===== src/rtl/mem_access_unit.sv =====
// Load/store controller: byte/half/word requests to a word-only data memory, with
// read-modify-write for sub-word stores. Define MAU_ALIGN_CHECK_EN to enable error detection.
module mem_access_unit (
  input  logic        clk,
  input  logic        rst_n,
  input  logic        req_valid,
  output logic        req_ready,
  input  logic        req_write,
  input  logic [1:0]  req_size,
  input  logic        req_signed,
  input  logic [31:0] req_addr,
  input  logic [31:0] req_wdata,
  output logic        resp_valid,
  output logic [31:0] resp_rdata,
  output logic        resp_error,
  output logic [31:0] mem_addr,
  output logic [31:0] mem_wdata,
  output logic        mem_read,
  output logic        mem_write,
  input  logic [31:0] mem_rdata
);

  typedef enum logic [2:0] {IDLE, LOAD, RMW_RD, STORE, RESP} state_t;

  state_t      state_q, state_d;
  logic [31:0] resp_rdata_q, resp_rdata_d;
  logic        resp_error_q, resp_error_d;
  logic [1:0]  size_q, size_d;
  logic        sgn_q, sgn_d;
  logic [31:0] addr_q, addr_d;
  logic [15:0] wdata_q, wdata_d;
  logic [31:0] merge_q, merge_d;
  logic        req_err;

`ifdef MAU_ALIGN_CHECK_EN
  assign req_err = (req_size == 2'b11) ||
                   (req_size == 2'b01 && req_addr[0]) ||
                   (req_size == 2'b10 && req_addr[1:0] != 2'b00);
`else
  assign req_err = 1'b0;
`endif

  function automatic logic [31:0] load_extract(input logic [31:0] word, input logic [1:0] size,
                                               input logic [1:0] a, input logic sgn);
    logic [7:0]  b;
    logic [15:0] h;
    case (a)
      2'd0:    b = word[7:0];
      2'd1:    b = word[15:8];
      2'd2:    b = word[23:16];
      default: b = word[31:24];
    endcase
    h = a[1] ? word[31:16] : word[15:0];
    case (size)
      2'b00:   return sgn ? {{24{b[7]}}, b} : {24'b0, b};
      2'b01:   return sgn ? {{16{h[15]}}, h} : {16'b0, h};
      default: return word;  // size 11 only reaches here when unchecked: treated as word
    endcase
  endfunction

  function automatic logic [31:0] store_merge(input logic [31:0] word, input logic [15:0] wd,
                                              input logic [1:0] size, input logic [1:0] a);
    logic [31:0] m;
    m = word;
    if (size == 2'b00) begin
      case (a)
        2'd0:    m[7:0]   = wd[7:0];
        2'd1:    m[15:8]  = wd[7:0];
        2'd2:    m[23:16] = wd[7:0];
        default: m[31:24] = wd[7:0];
      endcase
    end else if (a[1]) begin
      m[31:16] = wd;
    end else begin
      m[15:0] = wd;
    end
    return m;
  endfunction

  always_comb begin
    state_d      = state_q;
    resp_rdata_d = resp_rdata_q;
    resp_error_d = resp_error_q;
    size_d       = size_q;
    sgn_d        = sgn_q;
    addr_d       = addr_q;
    wdata_d      = wdata_q;
    merge_d      = merge_q;
    case (state_q)
      IDLE: begin
        if (req_valid) begin
          size_d  = req_size;
          sgn_d   = req_signed;
          addr_d  = req_addr;
          wdata_d = req_wdata[15:0];
          if (req_err) begin
            state_d      = RESP;
            resp_error_d = 1'b1;
            resp_rdata_d = 32'h0;
          end else if (!req_write) begin
            state_d = LOAD;
          end else if (req_size == 2'b00 || req_size == 2'b01) begin
            state_d = RMW_RD;
          end else begin
            state_d = STORE;
            merge_d = req_wdata;
          end
        end
      end
      LOAD: begin
        resp_rdata_d = load_extract(mem_rdata, size_q, addr_q[1:0], sgn_q);
        resp_error_d = 1'b0;
        state_d      = RESP;
      end
      RMW_RD: begin
        merge_d = store_merge(mem_rdata, wdata_q, size_q, addr_q[1:0]);
        state_d = STORE;
      end
      STORE: begin
        resp_rdata_d = 32'h0;
        resp_error_d = 1'b0;
        state_d      = RESP;
      end
      default: state_d = IDLE;
    endcase
  end

  // Control and response registers
  always_ff @(posedge clk or negedge rst_n) begin
    if (!rst_n) begin
      state_q      <= IDLE;
      resp_rdata_q <= 32'h0;
      resp_error_q <= 1'b0;
    end else begin
      state_q      <= state_d;
      resp_rdata_q <= resp_rdata_d;
      resp_error_q <= resp_error_d;
    end
  end

  // Request capture and merge word: datapath, no reset needed since outputs are gated by state
  always_ff @(posedge clk) begin
    size_q  <= size_d;
    sgn_q   <= sgn_d;
    addr_q  <= addr_d;
    wdata_q <= wdata_d;
    merge_q <= merge_d;
  end

  assign req_ready  = (state_q == IDLE);
  assign resp_valid = (state_q == RESP);
  assign resp_rdata = resp_rdata_q;
  assign resp_error = resp_error_q;
  assign mem_read   = (state_q == LOAD) || (state_q == RMW_RD);
  assign mem_write  = (state_q == STORE);
  assign mem_addr   = (mem_read || mem_write) ? {addr_q[31:2], 2'b00} : 32'h0;
  assign mem_wdata  = mem_write ? merge_q : 32'h0;

endmodule


===== config.mk =====
export PLATFORM = ihp-sg13g2
export DESIGN_NAME = mem_access_unit
export DESIGN_NICKNAME = d
export VERILOG_FILES = /design/src/rtl/mem_access_unit.sv
export SDC_FILE = /design/constraint.sdc
export NUM_CORES = 1
export LEC_CHECK = 0
export BUFFER_PORTS_ARGS = -buffer_cell sg13g2_buf_2
export CORE_MARGIN = 20
export CORE_UTILIZATION = 48
export CTS_CLUSTER_SIZE = 6
export DETAILED_ROUTE_END_ITERATION = 6
export MAX_ROUTING_LAYER = Metal4
export PLACE_DENSITY = 0.88
export SLEW_MARGIN = 20
export SYNTH_ARGS = -nofsm -noshare
export SYNTH_HDL_FRONTEND = slang
export SYNTH_SLANG_ARGS = --single-unit

===== constraint.sdc =====
create_clock -name clk -period 1 [get_ports clk]
set_input_delay 0.1 -clock clk [delete_from_list [all_inputs] [get_ports clk]]
set_output_delay 0.1 -clock clk [all_outputs]
set_load 0.02 [all_outputs]

# --- Word-level counts from Yosys, hierarchy flattened ---
# Cells that the tools add are included.
classes:
  n_eq_ne: 11
  n_mux: 23
  reduce_logical: 13
op_table:
  columns: ["operator", "count"]
  rows:
  - ["$mux W32", 8]
  - ["$pmux W32 S2", 3]
  - ["$mux W16", 3]
  - ["$mux W8", 4]
  - ["$pmux W8 S3", 1]
  - ["$pmux W3 S3", 1]
  - ["$eq A2 B1 Y1 const B", 3]
  - ["$eq A3 B2 Y1 const B", 2]
  - ["$logic_not A2 Y1", 3]
  - ["$ne A2 B2 Y1 const B", 2]
  - ["$reduce_and A4 Y1", 1]
  - ["$reduce_bool A2 Y1", 2]
  - ["$eq A3 B1 Y1 const B", 1]
  - ["$eq A3 B3 Y1 const B", 1]
  - ["$logic_not A3 Y1", 1]
  - ["$logic_or A1 B1 Y1", 3]
  - ["$mux W3", 1]
  - ["$reduce_or A3 Y1", 1]
  - ["$eq A2 B2 Y1 const B", 1]
  - ["$mux W2", 1]
  - ["$ne A2 B1 Y1 const B", 1]
  - ["$reduce_and A2 Y1", 1]
  - ["$reduce_or A2 Y1", 1]
  - ["$mux W1", 1]
word_totals:
  reg_bits: 118
  input_bits: 103

# --- Depth between registers and ports, before layout ---
# Gate-level depths: netlist of the first run.
depth:
  word_depth: 6
  mapped_depth: 9
  ltp_nobuf: 5

# --- Worst setup path after synthesis of the first run ---
# Ideal clock, no wire load.
synth_timing:
  kind: "flip-flop to flip-flop"
  startpoint: "register state_q[0]"
  endpoint: "register merge_q[8]"
  t_required_ns: 0.878
  t_arrival_ns: 1.026
  stages_incl_launch_ff: 7
  setup_ns: 0.122
  setup_slack_ns: -0.148
  path_buffers: 2
  path_cell_list: "dfrbpq_1 nor3_2 and4_1 buf_4 buf_8 mux2_1 mux2_1"
synth_between:
  elab_chain_cells: 3
  word_cells_on_any_way: 8
  classes_between: "eq/ne (4); mux (1); reduce/logical (3)"
synth_rtl:
  columns: ["element", "line_no", "text"]
  rows:
  - ["start: declaration", "25", "state_t state_q, state_d;"]
  - ["start signal: assignment", "135", "state_q <= state_d;"]
  - ["$logic_not A3 Y1 (*)", null, null]
  - ["via req_ready", "7", "output logic req_ready,"]
  - ["$ne A2 B2 Y1 (no line), or another cell as far along", null, null]
  - ["$reduce_and A4 Y1 (no line)", null, null]
  - ["end signal: assignment", "147", "merge_q <= merge_d;"]
  - ["end: declaration", "32", "logic [31:0] merge_q, merge_d;"]
# Mark *: on every way through the listed nets, which the timed path passes. The rest lies on a longest branch.
# A chain may end at the register's enable or synchronous reset.

# --- Final worst setup path of the first run ---
layout_timing:
  startpoint: "register state_q[0]"
  endpoint: "output mem_wdata[11]"
layout_between:
  elab_chain_cells: 2
layout_rtl:
  columns: ["element", "line_no", "text"]
  rows:
  - ["$eq A3 B2 Y1", "155", "assign mem_write = (state_q == STORE);"]
  - ["$mux W32", "157", "assign mem_wdata = mem_write ? merge_q : 32'h0;"]
  - ["end: declaration", "17", "output logic [31:0] mem_wdata,"]
# Every way passes these cells.

==> run metrics, run 1 <==
status=finished, violations left; failing checks=fanout limit, setup timing; Worst-path clk slew=20 ps; Lkg Pwr=521 nW; Final setup violation count=177; Comb pwr share=0.407; CTS tree=done; fin crit period=1390 ps; setup clock skew after layout=14.6 ps; wire per inst=33.9 microns; XOR/XNOR share of the synthesized area=0; Filler cells=715; Switching Fraction=0.295; slowest CP cell=dfrbpq_2; crit-path cells=buf_8 > nand2b_1 > inv_2 > and2_1 > buf_8 > buf_8 > and2_1 > buf_2; main area contributors after synthesis=dfrbpq_1 (51%), mux2_1 (16%), and2_1 (5.4%), a21oi_1 (3.7%), a221oi_1 (2.9%); Yosys Warn Count=1; core area=0.0232 sq mm; clock root buffer=buf_8; Die Area=0.0377 sq mm; fin area=0.0189 sq mm; initial antenna violation count=0; HP Class=primary input to register; tap cells=0; vias in the first global route=6,573; CP max stage delay=190 ps; Syn Inst Count=617; Setup Slack @ Placement=-128 ps; post-synthesis compound-gate area fraction=0.123; Avg Synthesized Cell Area=18.5 sq um; #FFs+latches synth=118; count of final hold-check violations=0; chip height=194 microns; Synth Flop Type=dfrbpq_1; synth cell count leaders=dfrbpq_1 (118), mux2_1 (99), and2_1 (68); post-synthesis mux area share=0.158; Fin Setup TNS=-29,970 ps; GPL Wtd Cong=0.733; total I/O pin count=204; crit-path most repeated cell=buf_8; Achievable Freq=721 MHz; RSZ-0062 raised after global routing=yes; Mapped Area=0.0114 sq mm; share of the core filled with cells=0.812; All-Layer GR Usage=0.170; largest net degree at the start of global routing=17; Worst-Margin Slew=314 ps; post-synth top area share=0.507; CTS sink cnt=118; simple-gate portion of the synthesized area=0.146; Post-Route WL=38,400 microns; max cap viols=0; critical path required time=900 ps; P_sw=8.67 mW; post-route DRC violation count=0; Port Buffers=200; final net count=1,224; Reg2Reg Setup Slack=-230 ps; register area share after synthesis=0.507; Int Pwr=20.7 mW; later-pin clock latency in the skew report=370 ps; Area Growth Syn to Fin=65.5%; maximum fanout along the worst path=8; max-fanout violation count=1; PwrDens=1560 mW/mm^2; drt pass-1 iters=5; share of post-route cells with drive strength above 1=0.358; Post-Place Cell Area=0.0147 sq mm; setup slack after layout=-387 ps; Synth area leader=dfrbpq_1; clk buf depth=3; Netlist cell types=27; hpwl dp=24,100 microns; initial drt markers=552; clock network fraction of design power=0.230; Worst VDD drop=18.7 mV; crit path DAT=1290 ps; Crit Path Class=register to output port; Post-DRT Antenna Nets=0; count leader, synth=dfrbpq_1; CTS Buf Count=49; die width=194 microns; number of diodes=0; part of the cycle the worst path needs=1.39; Site Rows=40; GRT overflow=0; Initial Utilization=0.491; startpoint types=register; first-pass GRT wire length=50,900 microns; Clock H-tree levels=5; vias per cell=6.15; main combinational cell family by area after synthesis=multiplexers; Vias=6,948; sequential share of power=0.363; max-slew violation count=0; Critical Path End Type=output port; Rel. slew slack=0.875
-- kinds of logic after synthesis --
| family | Yosys count |
|---|---|
| and+or+nand+nor | 187 |
| AOI/OAI and AO/OA | 133 |
| DFF | 118 |
| muxes | 99 |
| buffers and inverters | 78 |
| other | 2 |
-- layout make-up --
type | count | area [sq um] | share of cell area
Sequential cell | 118 | 5790 | 0.307
Timing Repair Buffer | 426 | 5660 | 0.300
Multi-Input combinational cell | 419 | 5100 | 0.270
Clock buffer | 50 | 1510 | 0.0801
Tie cell | 86 | 624 | 0.0331
Inverter | 21 | 122 | 0.00645
Clock inverter | 10 | 54.4 | 0.00289
-- layout by cell type, fill, tap and decap left out, types with 10 or more instances in the layout --
cell           synthesis  layout
tiehi                  1      83
nand2_1               40      26
buf_16                 0      24
dlygate4sd3_1          0      83
inv_1                 21      29
mux2_1                99      99
nor2_1                19      13
nand3b_1              10      10
a221oi_1              23      23
buf_2                 23     201
dfrbpq_1             118     112
buf_1                 21      56
buf_8                  8      96
nor2b_1               24      20
nand2_2                0      14
nand3_1               12      12
a21oi_2                1      21
and2_1                68      62
a21oi_1               47      27
buf_4                  5      16
a22oi_1               22      22
o21ai_1               32      32
-- routing by layer --
layer,up-vias,global-route usage,wire (microns)
Metal1,3192,-,-
Metal2,3262,0.324,20100
Metal3,494,0.172,14400
Metal4,0,0.0135,3860
Metal5,-,-,0
-- power groups by stage --
stage	Sequential (mW)	Clock, mW	Combinational (mW)
final	10.7	6.75	11.9
after floorplan	10.4	0	5.90
after global placement	10.5	0	9.39
after CTS	10.5	6.69	10.4
after global routing	10.8	6.99	12.6
after detailed placement	10.5	0	9.61
-- state kept, by name (all words and copies together), names as in the netlist --
signal / count
merge_q: 32
size_q: 2
resp_rdata: 32
wdata_q: 16
state_q: 3
addr_q: 32
sgn_q: 1
-- repair_timing --
action	CTS	global route
hold buffers	82	1
endpoints found under the hold margin	88	1
pin swaps	11	39
setup buffers	6	21
cloned	0	0
setup endpoints to repair	127	177
gates resized for setup	42	99
-- path summary, 6_finish.rpt --
path,from,to,cells after the start
worst min register to register,resp_rdata[7]$_DFFE_PN0P_,resp_rdata[7]$_DFFE_PN0P_,2
worst max-delay path,state_q[0]$_DFFE_PN0P_,mem_wdata[11],8
min in group asynchronous,rst_n,resp_rdata[28]$_DFFE_PN0P_,2
worst max register to register,addr_q[1]$_DFFE_PP_,resp_rdata[11]$_DFFE_PN0P_,7
max in group asynchronous,rst_n,resp_rdata[0]$_DFFE_PN0P_,3
worst min-delay path,mem_rdata[20],resp_rdata[20]$_DFFE_PN0P_,3
-- worst max-delay path: cells and delay by family (launching register included) --
| family | cells | cell delay [ps] |
|---|---|---|
| buffers and inverters | 5 | 430 |
| flip-flops | 1 | 190 |
| AND/OR/NAND/NOR | 3 | 300 |
-- per-stage QoR --
stage | total power, mW | hold WS, ps | instances
final | 29.3 | 10.2 | 1130
after global placement | 19.9 | 272 | 965
after global routing | 30.4 | -0.828 | 1130
after detailed placement | 20.2 | 280 | 966
after CTS | 27.6 | 1.44 | 1114
after floorplan | 16.3 | 197 | 701
Power figures use the tool's default switching activity.
==> inputs of run 2 (changes only) <==
--- a/config.mk
+++ b/config.mk
@@ -5,13 +5,14 @@
 export SDC_FILE = /design/constraint.sdc
 export NUM_CORES = 1
 export LEC_CHECK = 0
+export ABC_AREA = 1
 export BUFFER_PORTS_ARGS = -buffer_cell sg13g2_buf_2
 export CORE_MARGIN = 20
-export CORE_UTILIZATION = 48
+export CORE_UTILIZATION = 49
 export CTS_CLUSTER_SIZE = 6
 export DETAILED_ROUTE_END_ITERATION = 6
 export MAX_ROUTING_LAYER = Metal4
-export PLACE_DENSITY = 0.88
+export PLACE_DENSITY = 0.89
 export SLEW_MARGIN = 20
 export SYNTH_ARGS = -nofsm -noshare
 export SYNTH_HDL_FRONTEND = slang
==> run 2 against run 1 <==
Effect of this change:
- highest routed layer unchanged
- the flow finishes with violations (DRC, fanout limit, setup timing)
- clock power up 2%
- sequential power about the same
- power grew 14%
- worst hold slack improved by 12 ps
==> run metrics, run 2 <==
Netlist cell types=30; clock root buffer=buf_8; Critical Path Stages=8; share of post-route cells with drive strength above 1=0.429; Hold Slack=21.7 ps; Metal3 wire len=19,000 microns; crit path capture=mem_wdata[26]; CTS tree=done; commonest non-fill, non-tap cells in the layout=buf_2 (209), dfrbpq_1 (114), nand2_1 (111); clk buf depth=3; part of the cycle the worst path needs=1.39; P_sw=11.3 mW; Port Buffers=200; HP Class=primary input to register; max-fanout violation count=1; Hold Crit Depth=4; Metal4 wire len=7580 microns; maximum fanout along the worst path=8; post-route DRC violation count=14; Mapped Area=0.0120 sq mm; worst r2r src=state_q[2]$_DFFE_PN0P_; reg2reg path depth=12; post-synth top area share=0.480; max-slew violation count=0; Comb pwr share=0.477; Avg Synthesized Cell Area=15.4 sq um; Yosys Warn Count=1; vias per cell=6.75; max cap viols=0; GPL Wtd Cong=0.691; initial antenna violation count=0; largest net degree at the start of global routing=17; Worst-Margin Slew=296 ps; Area Growth Syn to Fin=71.6%; number of diodes=0; fin crit period=1390 ps; later-pin clock latency in the skew report=380 ps; Final setup violation count=181; crit-path most repeated cell=buf_2; Post-Place Cell Area=0.0153 sq mm; CTS sink cnt=118; fin area=0.0207 sq mm; CP max stage delay=180 ps; post-synthesis mux area share=0.0573; simple-gate portion of the synthesized area=0.237; Int Pwr=22.1 mW; Switching Fraction=0.338; All-Layer GR Usage=0.195; Rel. slew slack=0.882; XOR/XNOR share of the synthesized area=0.00121; CTS Buf Count=49; first-pass GRT wire length=61,000 microns; Synth area leader=dfrbpq_1; startpoint types=register; chip height=197 microns; die width=197 microns; top sig layer=Metal4; tap cells=0; initial drt markers=1,262; crit-path cells=buf_2 > nand2_2 > nor2_2 > inv_4 > buf_8 > buf_16 > nor2b_1 > buf_2; Initial Utilization=0.509; wire per inst=38.7 microns; Setup Slack @ Placement=-80.4 ps; post-synthesis compound-gate area fraction=0.140; core area=0.0237 sq mm; Synth Flop Type=dfrbpq_1; Post-DRT Antenna Nets=0; Vias=8,899; Routed Metal2 length=24,500 microns; register area share after synthesis=0.480; main combinational cell family by area after synthesis=simple AND/OR/NAND/NOR gates; Critical Path End Type=output port; Syn Inst Count=783; Worst-path clk slew=20 ps; PwrDens=1620 mW/mm^2; final net count=1,414; hpwl dp=26,200 microns; Lkg Pwr=484 nW; count leader, synth=nand2_1; status=finished, violations left; main area contributors after synthesis=dfrbpq_1 (48%), nand2_1 (11%), a21oi_1 (5.7%), mux2_1 (5.7%), o21ai_1 (5.7%); vias in the first global route=7,847; Worst VDD drop=21.4 mV; Post-Route WL=51,000 microns; setup slack after layout=-387 ps; Filler cells=573; #FFs+latches synth=118; Crit path max-delay family=buffers and inverters; setup clock skew after layout=17.7 ps; Reg2Reg Setup Slack=-380 ps; failing checks=DRC, fanout limit, setup timing; synth cell count leaders=nand2_1 (185), dfrbpq_1 (118), a21oi_1 (76); GRT overflow=0; drt pass-1 iters=7; Clock H-tree levels=5; clock network fraction of design power=0.207; CP startpoint=state_q[0]$_DFFE_PN0P_; Die Area=0.0387 sq mm; R2R Path End=merge_q[18]$_DFFE_PP_; RSZ-0062 raised after global routing=yes; Site Rows=40; crit path DAT=1290 ps; total I/O pin count=204; count of final hold-check violations=0; sequential share of power=0.316; slowest CP cell=dfrbpq_1; critical path required time=900 ps; number of buffers and inverters on the critical path=5; Crit Path Class=register to output port; commonest non-fill, non-tap cell in the layout=buf_2; Achievable Freq=721 MHz
[run 2: cell types whose count changed after synthesis, moves of 29 or more]
cell / change
o21ai_1: +43
and2_1: -64
a21oi_1: +29
nor2b_1: +39
nand2_1: +145
mux2_1: -61
nand3_1: +30
[run 2: per-layer routing]
layer / up-vias / track usage
Metal1: 3667 / -
Metal2: 4213 / 0.377
Metal3: 1019 / 0.190
Metal4: 0 / 0.0210
Metal5: - / -
[run 2: power by group through the flow]
stage	combinational (mW)	clock (mW)	sequential, mW
5_1_grt	16.5	7.13	10.7
3_5_place_dp	10.2	0	10.3
4_1_cts	12.2	6.66	10.3
6_report	15.9	6.91	10.6
2_1_floorplan	6.28	0	10.3
3_3_place_gp	9.93	0	10.2
[run 2: layout make-up]
cell class | count | area (sq um) | area share
Tie cell | 86 | 624 | 0.0302
Clock buffer | 49 | 1500 | 0.0728
Multi-Input combinational cell | 564 | 5870 | 0.284
Clock inverter | 10 | 54.4 | 0.00264
Inverter | 47 | 312 | 0.0151
Timing Repair Buffer | 445 | 6500 | 0.315
Sequential cell | 118 | 5790 | 0.280
[run 2: logic make-up (layout without fill, tap and decap cells)]
kind of cell    Yosys count  count (layout)
other cells               2              86
mux                      38              38
simple gates            348             348
xor+xnor                  1               1
buf+inv                  99             551
compound gates          177             177
flops                   118             118
[run 2: worst min path at each step]
stage	slack, ps	startpoint	end
floorplan	200	rst_n	resp_rdata[0]$_DFFE_PN0P_
finish	20	req_wdata[27]	merge_q[27]$_DFFE_PP_
global route	6	mem_rdata[5]	merge_q[5]$_DFFE_PP_
detailed placement	270	req_size[0]	size_q[0]$_DFFE_PP_
CTS	1	mem_rdata[6]	merge_q[6]$_DFFE_PP_
global placement	270	req_size[0]	size_q[0]$_DFFE_PP_
[run 2: worst register-to-register path, stage by stage, from the launching register on]
cell	delay, ps
dfrbpq_1	170
buf_1	70
buf_2	70
nor2_2	70
buf_2	100
nand2_2	90
nor3_2	140
buf_2	130
buf_8	90
buf_1	90
a21oi_2	80
nand2b_2	110
nand2_1	50
[run 2: what timing repair did]
item | 4_1_cts | 5_1_grt
pin swaps | 22 | 23
gates resized for setup | 148 | 174
hold buffers | 68 | 1
setup buffers | 25 | 28
endpoints found under the setup margin | 138 | 182
endpoints found under the hold margin | 82 | 1
[run 2: through the flow]
| step | power [mW] | util | cells | setup TNS (ps) |
|---|---|---|---|---|
| after floorplan | 16.6 | - | 867 | 0 |
| final | 33.4 | 0.873 | 1319 | -45920 |
| after detailed placement | 20.5 | 0.648 | 1146 | -3150 |
| after CTS | 29.2 | 0.812 | 1297 | -23780 |
| after global placement | 20.2 | 0.648 | 1146 | -1270 |
| after global routing | 34.3 | 0.873 | 1319 | -60760 |
==> inputs of run 3 (changes only) <==
--- a/config.mk
+++ b/config.mk
@@ -9,6 +9,7 @@
 export BUFFER_PORTS_ARGS = -buffer_cell sg13g2_buf_2
 export CORE_MARGIN = 20
 export CORE_UTILIZATION = 49
+export CTS_BUF_LIST = sg13g2_buf_4
 export CTS_CLUSTER_SIZE = 6
 export DETAILED_ROUTE_END_ITERATION = 6
 export MAX_ROUTING_LAYER = Metal4
==> run 3 against run 2 <==
Effect of this change:
- the flow finishes with violations (fanout limit, setup timing)
- register-to-register slack better by 30 ps
- power shrank 11%
- clock-buffer cell count unchanged
- global-route usage decreased by 1.4 points
- combinational power about the same
- die area is the same
- clock power fell by 51%
- worst hold slack better by 15 ps
- maximum frequency decreased by 5.4%
- worst setup slack got worse by 79 ps
- design area decreased by 2.7%
- critical endpoint is now mem_wdata[0]
- largest power group unchanged
- highest routed layer unchanged
==> run metrics, run 3 (synthesis gave the netlist of run 2 again) <==
CP max stage delay=220 ps; clk buf depth=3; total I/O pin count=204; initial antenna violation count=0; first-pass GRT wire length=57,000 microns; vias in the first global route=7,546; crit-path cells=inv_2 > buf_2 > nor2_2 > inv_2 > buf_8 > buf_1 > nor2b_2 > buf_8; later-pin clock latency in the skew report=410 ps; wire per inst=35.9 microns; vias per cell=6.54; Worst-path clk slew=50 ps; chip height=197 microns; number of buffers and inverters on the critical path=6; Die Area=0.0387 sq mm; Achievable Freq=682 MHz; All-Layer GR Usage=0.181; failing checks=fanout limit, setup timing; commonest non-fill, non-tap cells in the layout=buf_2 (197), nand2_1 (125), dfrbpq_1 (113); Lkg Pwr=487 nW; setup clock skew after layout=15.6 ps; GPL Wtd Cong=0.691; commonest non-fill, non-tap cell in the layout=buf_2; RSZ-0062 raised after global routing=yes; drt pass-1 iters=5; CTS Buf Count=49; critical path required time=900 ps; crit path DAT=1370 ps; Initial Utilization=0.509; post-route DRC violation count=0; final net count=1,429; slowest CP cell=dfrbpq_2; clock root buffer=buf_4; GRT overflow=0; largest net degree at the start of global routing=17; Port Buffers=200; Critical Path End Type=output port; Post-Route WL=47,800 microns; status=finished, violations left; Post-DRT Antenna Nets=0; overall power=29.7 mW; maximum fanout along the worst path=8; Site Rows=40; startpoint types=register; setup slack after layout=-466 ps; Metal3 Use GR=0.175; Clock H-tree levels=5; Worst VDD drop=20.7 mV; CTS tree=done; Crit path max-delay family=buffers and inverters; number of diodes=0; PwrDens=1480 mW/mm^2; Metal2 Track Usage GR=0.357; global-route layer with the greatest usage=Metal2; count of final hold-check violations=0; Crit Path Class=register to output port; share of the core filled with cells=0.849; Vias=8,730; share of post-route cells with drive strength above 1=0.412; part of the cycle the worst path needs=1.47; GR Util Metal4=0.0133; max-fanout violation count=1; max-slew violation count=0; hpwl dp=26,200 microns; fin crit period=1470 ps; CTS sink cnt=118; Rel. slew slack=0.882; Worst-Margin Slew=296 ps; Final setup violation count=182; initial drt markers=1,019; Area Growth Syn to Fin=66.9%; HP Class=primary input to register; max cap viols=0; die width=197 microns; tap cells=0; core area=0.0237 sq mm
run 3: cell types whose count changed in the layout (fill, tap and decap cells not counted), moves of 6 or more:
cell,delta
nor2b_2,-6
a21oi_2,+16
dlygate4sd3_1,+12
nand2_2,-14
buf_2,-12
buf_16,-19
buf_1,+11
a21oi_1,-16
nand2_1,+14
buf_4,+46
nor2b_1,+6
buf_8,-23
run 3: worst register-to-register path, stage delays in order, from the launching register on:
cell	delay, ps
dfrbpq_2	230
buf_1	90
buf_1	90
nor2_2	180
a21oi_1	160
o21ai_1	70
nand2_1	120
nand2_1	90
nand3_1	170
run 3: final cells by class:
cell class / instances / area [sq um]
Clock buffer: 49 / 711
Clock inverter: 10 / 54.4
Fill cell: 660 / 3580
Inverter: 47 / 316
Multi-Input combinational cell: 564 / 5870
Sequential cell: 118 / 5790
Tie cell: 86 / 624
Timing Repair Buffer: 460 / 6720
run 3: routing by layer:
layer	wire [microns]	share of wire
Metal5	0	0
Metal4	7080	0.15
Metal3	17700	0.37
Metal2	23100	0.48
run 3: per-stage QoR:
stage,instances,setup slack (ps),TNS (ps),instance area (sq um),hold WS [ps]
2_1_floorplan,867,46.3,0,12600,197
3_3_place_gp,1146,-57.0,-1270,15300,269
3_5_place_dp,1146,-80.4,-3150,15300,273
4_1_cts,1307,-338,-25570,18400,2.53
5_1_grt,1334,-539,-53360,20100,4.93
6_report,1334,-466,-41870,20100,36.4
run 3: what timing repair did:
| action | in CTS | in global routing |
|---|---|---|
| setup buffers | 29 | 30 |
| resized for setup | 111 | 207 |
| pin swaps | 14 | 34 |
| endpoints found under the hold margin | 86 | 5 |
| hold buffers | 76 | 5 |
| setup endpoints to repair | 145 | 181 |
| cloned | 0 | 0 |
run 3: power breakdown:
group | total [mW] | switching, mW | internal (mW)
Sequential | 10.5 | 1.04 | 9.47
Clock | 3.40 | 1.59 | 1.82
Combinational | 15.7 | 7.79 | 7.96
run 3: worst paths after layout:
path / startpoint / end / slack [ps] / cells past startpoint
min: mem_rdata[22] / merge_q[22]$_DFFE_PP_ / 40 / 3
min reg2reg: merge_q[30]$_DFFE_PP_ / merge_q[30]$_DFFE_PP_ / 300 / 2
max in group asynchronous: rst_n / resp_rdata[14]$_DFFE_PN0P_ / 300 / 3
max reg2reg: addr_q[1]$_DFFE_PP_ / merge_q[15]$_DFFE_PP_ / -350 / 8
max: state_q[1]$_DFFE_PN0P_ / mem_wdata[0] / -470 / 8
min in group asynchronous: rst_n / resp_rdata[22]$_DFFE_PN0P_ / 320 / 2
